**src/rtl/ebpc_pkg.sv**
```systemverilog
// Shared EBPC definitions: element width, default beat packing and unpacker state encoding.
package ebpc_pkg;

    localparam int unsigned DATA_W                 = 8;
    localparam int unsigned WORDS_PER_BEAT_DEFAULT = 4;

    typedef enum logic {
        IDLE,
        RUN
    } unpacker_state_t;

endpackage

```
**src/rtl/ebpc_input_unpacker.sv**
```systemverilog
// Serialises wide packed input beats into one DATA_W element per cycle for the EBPC encoder,
// flagging the last element of a programmed-length stream.
module ebpc_input_unpacker
    import ebpc_pkg::*;
#(
    parameter int unsigned WORDS_PER_BEAT = WORDS_PER_BEAT_DEFAULT,
    parameter int unsigned CNT_W          = 24
) (
    input  logic                             clk_i,
    input  logic                             rst_i,
    input  logic                             start_i,
    input  logic [CNT_W-1:0]                 num_elems_i,
    input  logic [DATA_W*WORDS_PER_BEAT-1:0] beat_data_i,
    input  logic                             beat_vld_i,
    output logic                             beat_rdy_o,
    output logic [DATA_W-1:0]                data_o,
    output logic                             last_o,
    output logic                             vld_o,
    input  logic                             rdy_i,
    output logic                             idle_o,
    output logic                             done_o,
    output logic                             err_o
);

    localparam int unsigned              LANE_W    = $clog2(WORDS_PER_BEAT);
    localparam logic [LANE_W-1:0]        LAST_LANE = LANE_W'(WORDS_PER_BEAT - 1);

    unpacker_state_t                          state_q, state_d;
    logic [WORDS_PER_BEAT-1:0][DATA_W-1:0]    buf_q, buf_d;
    logic                                     buf_full_q, buf_full_d;
    logic [LANE_W-1:0]                        lane_q, lane_d;
    logic [CNT_W-1:0]                         rem_q, rem_d;
    logic                                     done_q, done_d;
    logic                                     err_q, err_d;
    logic                                     beat_rdy, elem_hs, beat_hs, last_elem;

    assign last_elem = (rem_q == CNT_W'(1));

    always_comb begin
        state_d    = state_q;
        buf_d      = buf_q;
        buf_full_d = buf_full_q;
        lane_d     = lane_q;
        rem_d      = rem_q;
        done_d     = 1'b0;
        err_d      = 1'b0;
        beat_rdy   = 1'b0;
        elem_hs    = 1'b0;
        beat_hs    = 1'b0;
        case (state_q)
            IDLE: begin
                if (start_i) begin
                    if (num_elems_i != '0) begin
                        rem_d   = num_elems_i;
                        lane_d  = '0;
                        state_d = RUN;
                    end else begin
                        err_d = 1'b1;
                    end
                end
            end
            RUN: begin
                // Refill on the final-lane handshake so the next beat follows with no bubble.
                beat_rdy = !buf_full_q || (rdy_i && lane_q == LAST_LANE && !last_elem);
                elem_hs  = buf_full_q && rdy_i;
                beat_hs  = beat_vld_i && beat_rdy;
                if (elem_hs && last_elem) begin
                    buf_full_d = 1'b0;
                    lane_d     = '0;
                    rem_d      = '0;
                    done_d     = 1'b1;
                    state_d    = IDLE;
                end else begin
                    if (elem_hs) begin
                        rem_d  = rem_q - CNT_W'(1);
                        lane_d = lane_q + LANE_W'(1);
                        if (lane_q == LAST_LANE) buf_full_d = 1'b0;
                    end
                    if (beat_hs) begin
                        buf_d      = beat_data_i;
                        buf_full_d = 1'b1;
                        lane_d     = '0;
                    end
                end
            end
            default: state_d = IDLE;
        endcase
    end

    always_ff @(posedge clk_i or posedge rst_i) begin
        if (rst_i) begin
            state_q    <= IDLE;
            buf_q      <= '0;
            buf_full_q <= 1'b0;
            lane_q     <= '0;
            rem_q      <= '0;
            done_q     <= 1'b0;
            err_q      <= 1'b0;
        end else begin
            state_q    <= state_d;
            buf_q      <= buf_d;
            buf_full_q <= buf_full_d;
            lane_q     <= lane_d;
            rem_q      <= rem_d;
            done_q     <= done_d;
            err_q      <= err_d;
        end
    end

    assign beat_rdy_o = beat_rdy;
    assign data_o     = buf_q[lane_q];
    assign vld_o      = buf_full_q;
    assign last_o     = buf_full_q && last_elem;
    assign idle_o     = (state_q == IDLE);
    assign done_o     = done_q;
    assign err_o      = err_q;

endmodule

```
**config.mk**
```make
export PLATFORM = ihp-sg13g2
export DESIGN_NAME = ebpc_input_unpacker
export DESIGN_NICKNAME = d
export VERILOG_FILES = /design/src/rtl/ebpc_pkg.sv /design/src/rtl/ebpc_input_unpacker.sv
export SDC_FILE = /design/constraint.sdc
export NUM_CORES = 1
export LEC_CHECK = 0
export BUFFER_PORTS_ARGS = -buffer_cell sg13g2_buf_1
export CAP_MARGIN = 10
export CORE_MARGIN = 20
export CORE_UTILIZATION = 56
export CTS_BUF_LIST = sg13g2_buf_16
export DETAILED_ROUTE_END_ITERATION = 12
export GPL_ROUTABILITY_DRIVEN = 0
export GPL_TIMING_DRIVEN = 0
export PLACE_DENSITY = 0.85
export SLEW_MARGIN = 10
export SYNTH_ARGS = -nofsm -noshare
export SYNTH_HDL_FRONTEND = slang
export SYNTH_SLANG_ARGS = --single-unit
```
**constraint.sdc**
```tcl
create_clock -name clk_i -period 1.7 [get_ports clk_i]
set_input_delay 0.17 -clock clk_i [delete_from_list [all_inputs] [get_ports clk_i]]
set_output_delay 0.17 -clock clk_i [all_outputs]
set_load 0.05 [all_outputs]
```
==> run metrics, run 1 <==
Max Fclk 600.8 MHz; Hold WS 146.7 ps; peak supply drop 6.435 mV; DPL Wire Length 10720 um; core area 10730 um^2; Max-Cap Viols 0; DR vias 3285; Max Clock Skew 2.945 ps; H-tree level count 4; die width 145.4 um; Initial Utilization 57.97%; Metal4 GRT Util 0.08692%; Worst EP arrival 1730 ps; Num CTS Buffers 17; Clock Sinks 62; GR Util All Layers 9.070%; global-route wire length before repair 21490 um; Metal3 GRT Util 13.46%; CTS tree done; clk root buf buf_16; die area 21140 um^2; I/O pins 75; Yosys cell types 28; startpoint types flip-flop; n_taps 0; CTS clk-pin slew, worst paths 20 ps; min-delay worst type in2reg; fin area 7918 um^2; max-fanout violation count 1; dominant synthesized flop cell dfrbpq_1; Setup TNS 0 ps; Final min period 1665 ps; Nets 533; Synthesis Warnings 1; die height 145.4 um; CP Max Fanout 8; Residual DRC 0; IO Port Bufs 74; Leak 244.7 nW; syn nets 395; Final Hold Vio Count 0; Clock Latency Late Sink 210 ps; post-layout util 73.80%; drt pass-1 iters 5; Mapped Area 6220 um^2; Slew HR 82.79%; status finished, violations left; initial antenna violation count 0; Placement Cell Area 6967 um^2; Post-Synthesis Cells 334; final setup fails 0; fin crit share 97.91%; register bit count reported by yosys 62; Wirelength per Cell 30.22 um; pin count of the biggest net entering global routing 17; drt total wl 14260 um; initial detailed-routing violation count 308; vias in the first global route 3140; CTS Buffer Depth 2; power density over cell area 803.5 nW/um^2; Area growth syn-to-layout 27.30%; WP data required 1770 ps; Detail Route Antenna Nets 0; Synth top area share 48.84%; ratio of cells with drive above 1 in the final layout 8.686%; Worst Setup End Kind flip-flop; total gr overflow 0; WS Path Type reg2reg; cell taking the most area after synthesis dfrbpq_1; Tightest Pin Transition 431.6 ps; Design Power 6.362 mW; failing checks max-fanout violations; largest cells by area after synthesis dfrbpq_1 49%, mux2_1 9.6%, o21ai_1 5.4%, mux4_1 4.9%, a21oi_1 3.2%; Final Max Tran Viols 0; GR peak layer Metal2; n_diodes 0; row cnt 27; sequential fraction of the synthesis area 48.84%; Mean Syn Cell Area 18.62 um^2; Post-CTS Hold Fix Bufs 0; Metal2 global-route usage 24.08%; Vias/cell 6.960
-- per-layer routing --
metal | part of all wire, % | routed length [um] | up-vias
Metal1 | - | - | 1563
Metal2 | 50 | 7144 | 1538
Metal3 | 43 | 6110 | 182
Metal4 | 7.0 | 1002 | 2
Metal5 | 0.035 | 5 | -
-- Yosys cell counts (all sizes together), types with 6 or more instances --
cell type  count
a22oi         12
or2            7
mux4           8
nand4         13
and2           6
nor4          15
buf           21
nand3         12
nor2          11
dfrbpq        62
inv           23
nand2         17
nor3           8
o21ai         37
mux2          34
a21o           7
a21oi         22
-- area by class of cell --
cell class,count,area [um^2]
inverters,23,125.2
fillers,435,2811
clock inverters,2,10.89
flip-flops and latches,62,3037
clock buffers,17,771.1
plain buffers,21,299.4
multi-input cells,228,2765
repair buffers,119,909.0
-- power by group --
group | internal, mW | total [mW] | switching [mW]
Clock | 1.44 | 1.97 | 0.524
Combinational | 0.693 | 1.48 | 0.782
Sequential | 2.68 | 2.92 | 0.243
-- layout by cell type (no fill, tap or decap) --
cell      synthesis  final
buf_1            16    122
dfrbpq_1         62     62
o21ai_1          37     37
mux2_1           33     33
inv_1            23     25
a21oi_1          22     22
buf_16            3     20
nand2_1          16     16
nand4_1          13     13
nor4_1           12     12
nand3_1          12     12
a22oi_1          12     12
nor2_1           11     11
buf_2             0      9
mux4_1            8      8
nor3_1            8      7
a21o_1            7      7
or2_1             7      7
and2_1            6      6
and4_1            4      4
and3_1            4      4
or4_1             4      4
nor2b_1           4      4
buf_4             0      4
nor4_2            3      3
nand2b_1          2      2
buf_8             2      2
nand2_2           1      1
nor3_2            0      1
a221oi_1          1      1
mux2_2            1      1
-- stage by stage --
step | cells | setup slack, ps
final | 472 | 35.47
after global routing | 472 | -21.56
after CTS | 462 | 25.72
after detailed placement | 437 | -250.5
after global placement | 408 | -170.8
after floorplan | 334 | 234.6
-- timing repair --
| item | 4_1_cts | 5_1_grt |
|---|---|---|
| resized for setup | 7 | 9 |
| setup buffers | 6 | 10 |
| gates cloned | 0 | 0 |
| pin swaps | 4 | 5 |
| endpoints found under the setup margin | 35 | 36 |
-- worst max-delay path, cell delays in order (launching register included) --
cell      delay, ps
dfrbpq_1        220
nor4_1          410
nand2_2         260
nor3_1          340
a21oi_1         160
a221oi_1        140
-- registers in the layout (all words and copies together), names as in the netlist --
signal,flops
buf_q,32
done_o,1
err_o,1
lane_q,2
rem_q,24
state_q,1
vld_o,1
-- cell families (layout without fill, tap and decap cells) --
logic type	count (synthesis)	after routing	share of synthesized area, %
compound gates	79	79	12.36
buf+inv	44	182	6.827
flops	62	62	48.84
mux	42	42	14.85
simple gates	107	107	17.12
-- worst paths after layout --
check | startpoint | end | slack (ps) | cells past startpoint
hold reg to reg | rem_q[19] | rem_q[19] | 310 | 2
max in group asynchronous | rst_i | buf_q[0] | 930 | 5
setup reg to reg | rem_q[2] | rem_q[20] | 40 | 5
min in group asynchronous | rst_i | rem_q[23] | 340 | 3
hold / removal | beat_data_i[14] | buf_q[14] | 150 | 2
setup / recovery | rem_q[2] | rem_q[20] | 40 | 5
No activity file was read; power rests on OpenSTA's default activity.
==> run 2: changes to the inputs <==
--- a/config.mk
+++ b/config.mk
@@ -8,5 +8,5 @@
 export BUFFER_PORTS_ARGS = -buffer_cell sg13g2_buf_1
 export CAP_MARGIN = 10
-export CORE_MARGIN = 20
+export CORE_MARGIN = 30
 export CORE_UTILIZATION = 56
 export CTS_BUF_LIST = sg13g2_buf_16
==> constraint.sdc (replaced) <==
create_clock -name clk_i -period 1.7 [get_ports clk_i]
set_input_delay 0.425 -clock clk_i [delete_from_list [all_inputs] [get_ports clk_i]]
set_output_delay 0.425 -clock clk_i [all_outputs]
set_load 0.05 [all_outputs]
==> run 2 against run 1 <==
Power rose by 3.2%; critical path type is now reg2out; highest routed layer unchanged; non-clock buffer count increased by 3; sequential power increased by 2%; setup slack got worse by 130 ps; sequential cell count stayed put; sequential share of layout area down 1.1 points; the flow finishes with violations (max-fanout violations, negative setup slack).
==> run metrics, run 2 (synthesis gave the netlist of run 1 again) <==
global-route wire length before repair 23340 um (+8.6%); footprint of the multi-input gates 2767 um^2 (about the same); WP data required 1270 ps (-500 ps); pin count of the biggest net entering global routing 17 (unchanged); post-layout util 76.26% (+2.5 points); die height 165.4 um (+14%); CP delay by family, top simple AND/OR/NAND/NOR gates; Nets 536 (+0.56%); peak supply drop 11.94 mV (+86%); Worst Reg-to-Reg Cells 12 (+7); max-fanout violation count 1 (unchanged); largest register by flop count buf_q; drt pass-1 iters 4 (-1); Max-Cap Viols 0 (unchanged); DPL Wire Length 11540 um (+7.6%); Residual DRC 0 (unchanged); number of flip-flops in the largest register 32 (unchanged); Max Clock Skew 9.180 ps (+6.235 ps); failing checks max-fanout violations, negative setup slack; Final min period 1799 ps (+134.2 ps); final setup fails 2 (+2); Tightest Pin Transition 395.4 ps (-36.19 ps); fin area 8181 um^2 (+3.3%); Area growth syn-to-layout 31.53%; Post-CTS Hold Fix Bufs 0 (unchanged); H-tree level count 4 (unchanged); crit-path max cell delay 200 ps (-210 ps); most common cell after layout, fill and taps aside buf_1; CTS clk-pin slew, worst paths 20 ps (about the same); fin crit share 105.8% (+7.9 points); drt total wl 17680 um (+24%); GR Util All Layers 7.944% (-1.1 points); Bufs and invs on worst path 3 (+3); n_diodes 0 (unchanged); Num CTS Buffers 17 (unchanged); r2r setup slk 20 ps (-20 ps); Design Power 6.568 mW (+3.2%); CTS tree done; Hold Startpoint rem_q[15]; row cnt 27 (unchanged); initial detailed-routing violation count 389 (+26%); Final WS setup -98.74 ps (-134.2 ps); Worst EP arrival 1370 ps (-360 ps); WS Path Type reg2out; Final Max Tran Viols 0 (unchanged); ratio of cells with drive above 1 in the final layout 12.84% (+4.2 points); status finished, violations left; CP Max Fanout 5 (-3); most frequent cells in the layout 117 x buf_1, 54 x dfrbpq_1, 37 x o21ai_1; Top Registers buf_q: 32 flops, rem_q: 24 flops, lane_q: 2 flops; fillers 388 (-11%); RSZ-0062 raised after global routing yes; core area 10730 um^2 (unchanged); Vias/cell 7.463 (+7.2%); CTS Buffer Depth 2 (unchanged); Placement Cell Area 6962 um^2 (about the same); Hold WS 311.8 ps (+165.1 ps); worst r2r src rem_q[10]; FF-to-FF End buf_q[26]; startpoint types flip-flop; Worst Setup End Kind output port; clk root buf buf_16; I/O pins 75 (unchanged); die width 165.4 um (+14%); DR vias 3545 (+7.9%); Initial Utilization 57.97% (unchanged); Final Hold Vio Count 0 (unchanged); CP max stage cell dfrbpq_2; initial antenna violation count 0 (unchanged); vias in the first global route 3175 (+1.1%); Slew HR 84.23% (+1.4 points); WHS Path Cells 2 (unchanged); Reg area 3052 um^2 (+0.48%); CP cell instances nor4_2 > and3_1 > buf_8 > nand4_1 > buf_2 > and3_1 > buf_8; power density over cell area 802.8 nW/um^2 (about the same); die area 27350 um^2 (+29%); Max Fclk 555.9 MHz (-7.5%); Leak 242.0 nW (-1.1%); n_taps 0 (unchanged); IO Port Bufs 74 (unchanged); Clock Sinks 62 (unchanged); Clock Latency Late Sink 220 ps (about the same); Setup TNS -181.7 ps (-181.7 ps); worst hold endpoint rem_q[15]; Wirelength per Cell 37.23 um (+23%); min-delay worst type reg2reg; Detail Route Antenna Nets 0 (unchanged); total gr overflow 0 (unchanged)
==> run 2: how the worst max path moves through the flow <==
stage,from,endpoint,cells past startpoint
floorplan,rem_q[8],beat_rdy_o,5
global placement,rem_q[16],beat_rdy_o,5
detailed placement,rem_q[16],buf_q[13],8
CTS,rem_q[17],beat_rdy_o,6
global route,rem_q[10],beat_rdy_o,7
finish,rem_q[10],beat_rdy_o,7
==> run 2: area by class of cell <==
| class | count | share of cell area [%] |
|---|---|---|
| multi-input combinational | 228 | 33.82 |
| buffer | 21 | 3.682 |
| clock buffer | 17 | 9.426 |
| inverter | 23 | 1.641 |
| timing repair buffer | 122 | 13.99 |
| sequential | 62 | 37.30 |
| clock inverter | 2 | 0.1331 |
==> run 2: power by group <==
part	internal [mW]	switching (mW)	total, mW
logic	0.763	0.850	1.61
clock network	1.44	0.534	1.98
registers	2.69	0.292	2.98
total	4.89	1.68	6.57
==> run 2: worst register-to-register path: stages (launching register included) <==
cell and delay [ps]:
dfrbpq_2 200, nor4_2 170, and3_1 180, buf_8 80, nand4_1 170, buf_2 150
buf_1 80, nand4_1 60, buf_8 100, buf_8 70, buf_16 70, buf_16 70
mux2_1 160
==> run 2: metal layers <==
layer | GRT usage, % | up-vias | wire [um]
Metal5 | 0 | - | 102
Metal4 | 0.6562 | 19 | 2467
Metal3 | 11.54 | 364 | 6764
Metal2 | 20.71 | 1590 | 8350
Metal1 | - | 1572 | -
==> run 2: timing repair <==
item | in CTS | in global routing
setup buffers | 6 | 14
pin swaps | 6 | 7
setup endpoints to repair | 42 | 39
gates resized for setup | 22 | 28
==> run 2: through the flow <==
stage	worst slack [ps]	cells
after floorplan	188.1	334
after global placement	-60.59	408
after detailed placement	-259.9	436
after CTS	-11.99	461
after global routing	-148.6	475
final	-98.74	475
==> run 3: changes to the inputs <==
- CORE_UTILIZATION: 56 -> 57
- CTS_BUF_LIST: sg13g2_buf_16 -> sg13g2_buf_2
- PLACE_DENSITY: 0.85 -> 0.87
- SLEW_MARGIN: 10 -> unset
==> run 3 against run 2 <==
The run still ends with max-fanout violations, negative setup slack unresolved; critical path depth shrank 1; global-route usage shrank 0.30 points; cell count grew 1.9%; register-to-register slack gained 20 ps; power shrank 24%; via count shrank 5.4%; die area shrank 1.1%; routed wire length shrank 15%; fmax grew 2.1%; first-iteration DRC count shrank 0.51%; critical endpoint unchanged.
==> run metrics, run 3 (synthesis gave the netlist of run 1 again) <==
Max Fclk 567.9 MHz (+2.1%); Top Registers buf_q: 32 flops, rem_q: 24 flops, lane_q: 2 flops; CP cell instances buf_1 > buf_4 > buf_1 > buf_4 > and3_1 > buf_8; CP delay by family, top buffers and inverters; Max-Cap Viols 0 (unchanged); Design Power 4.996 mW (-24%); drt pass-1 iters 5 (+1); fillers 443 (+14%); initial antenna violation count 0 (unchanged); row cnt 27 (unchanged); H-tree level count 4 (unchanged); Worst EP arrival 1340 ps (-30 ps); critical path depth 6 (-1); CP Max Fanout 8 (+3); peak supply drop 6.437 mV (-46%); Bufs and invs on worst path 5 (+2); Clock Latency Late Sink 330 ps (+110 ps); n_diodes 0 (unchanged); CTS tree done; Area growth syn-to-layout 21.00%; die width 164.5 um (-0.56%); Tightest Pin Transition 400.0 ps (+4.543 ps); non-filler instance count after layout 484 (+1.9%); GR Util All Layers 7.643% (-0.30 points); max-fanout violation count 1 (unchanged); DP Cell Count 437 (+0.23%); Detail Route Antenna Nets 0 (unchanged); startpoint types flip-flop; clk root buf buf_2; crit-path max cell delay 240 ps (+40 ps); status finished, violations left; fin area 7526 um^2 (-8.0%); WS Path Type reg2out; Final WS setup -60.94 ps (+37.80 ps); Nets 545 (+1.7%); initial detailed-routing violation count 387 (-0.51%); power density over cell area 663.9 nW/um^2 (-17%); Clock Sinks 62 (unchanged); Post-CTS Hold Fix Bufs 0 (unchanged); DR vias 3352 (-5.4%); drt total wl 15120 um (-15%); Metal4 GRT Util 0.2361% (-0.42 points); r2r setup slk 40 ps (+20 ps); failing checks max-fanout violations, negative setup slack; final setup fails 2 (unchanged); worst r2r src rem_q[9]; WHS Path Cells 2 (unchanged); GR peak layer Metal2; IO Port Bufs 74 (unchanged); Final Max Tran Viols 0 (unchanged); ratio of cells with drive above 1 in the final layout 13.02% (+0.17 points); core area 10630 um^2 (-0.91%); Leak 250.4 nW (+3.5%); CTS Buffer Depth 2 (unchanged); I/O pins 75 (unchanged); Final Hold Vio Count 0 (unchanged); CTS clk-pin slew, worst paths 60 ps (+40 ps); Metal3 GRT Util 11.17% (-0.37 points); Placement Cell Area 6969 um^2 (+0.10%); Vias/cell 6.926 (-7.2%); DPL Wire Length 11360 um (-1.6%); Worst Setup End Kind output port; most frequent cells in the layout 125 x buf_1, 54 x dfrbpq_1, 37 x o21ai_1; Final min period 1761 ps (-37.80 ps); Num CTS Buffers 17 (unchanged); fin crit share 103.6% (-2.2 points); Worst Reg-to-Reg Cells 11 (-1); CP max stage cell dfrbpq_2; RSZ-0062 raised after global routing yes; most common cell after layout, fill and taps aside buf_1; Metal2 global-route usage 20.22% (-0.49 points); total gr overflow 0 (unchanged); Initial Utilization 58.51% (+0.53 points); min-delay worst type in2reg; n_taps 0 (unchanged); pin count of the biggest net entering global routing 17 (unchanged); global-route wire length before repair 22860 um (-2.0%); Slew HR 84.05% (-0.18 points); Hold Startpoint beat_data_i[25]; vias in the first global route 3300 (+3.9%); WP data required 1270 ps (about the same); Max Clock Skew 18.23 ps (+9.052 ps); start point of the critical path state_q; die area 27050 um^2 (-1.1%); largest register by flop count buf_q; Residual DRC 0 (unchanged); die height 164.5 um (-0.56%); Wirelength per Cell 31.23 um (-16%); number of flip-flops in the largest register 32 (unchanged)
run 3: worst paths after layout:
kind                         endpoint
min in group asynchronous     state_q
max                        beat_rdy_o
max in group asynchronous   buf_q[26]
max reg2reg                 rem_q[22]
min reg2reg                 rem_q[10]
min                         buf_q[25]
run 3: stage by stage:
step | setup TNS, ps | setup slack (ps) | hold WS [ps] | util [%]
finish | -104.5 | -60.94 | 285.8 | 70.80
global route | -371.3 | -170.4 | 239.1 | 70.80
CTS | -189.1 | -95.29 | 266.6 | 70.32
detailed placement | -8308 | -253.4 | 298.5 | 65.56
global placement | -804.3 | -95.47 | 288.9 | 63.58
floorplan | 0 | 188.1 | 273.1 | -
run 3: layout make-up:
class | count | area (um^2) | share of cell area [%]
Sequential cell | 62 | 3052 | 40.55
Clock inverter | 2 | 10.89 | 0.1446
Inverter | 23 | 134.3 | 1.784
Buffer | 17 | 255.8 | 3.399
Timing Repair Buffer | 135 | 1141 | 15.16
Multi-Input combinational cell | 228 | 2778 | 36.91
Clock buffer | 17 | 154.2 | 2.049
run 3: power breakdown:
part | internal [mW] | switching, mW | total, mW
sequential | 2.67 | 0.262 | 2.93
combinational | 0.748 | 0.788 | 1.54
clock | 0.197 | 0.333 | 0.530
run 3: metal layers:
| metal | wire (um) | part of all wire, % |
|---|---|---|
| Metal2 | 7569 | 50 |
| Metal3 | 6186 | 41 |
| Metal4 | 1269 | 8.4 |
| Metal5 | 92 | 0.61 |
run 3: repair_timing:
item | 4_1_cts | 5_1_grt
gates resized for setup | 40 | 12
pin swaps | 7 | 6
setup endpoints to repair | 42 | 50
setup buffers | 27 | 6
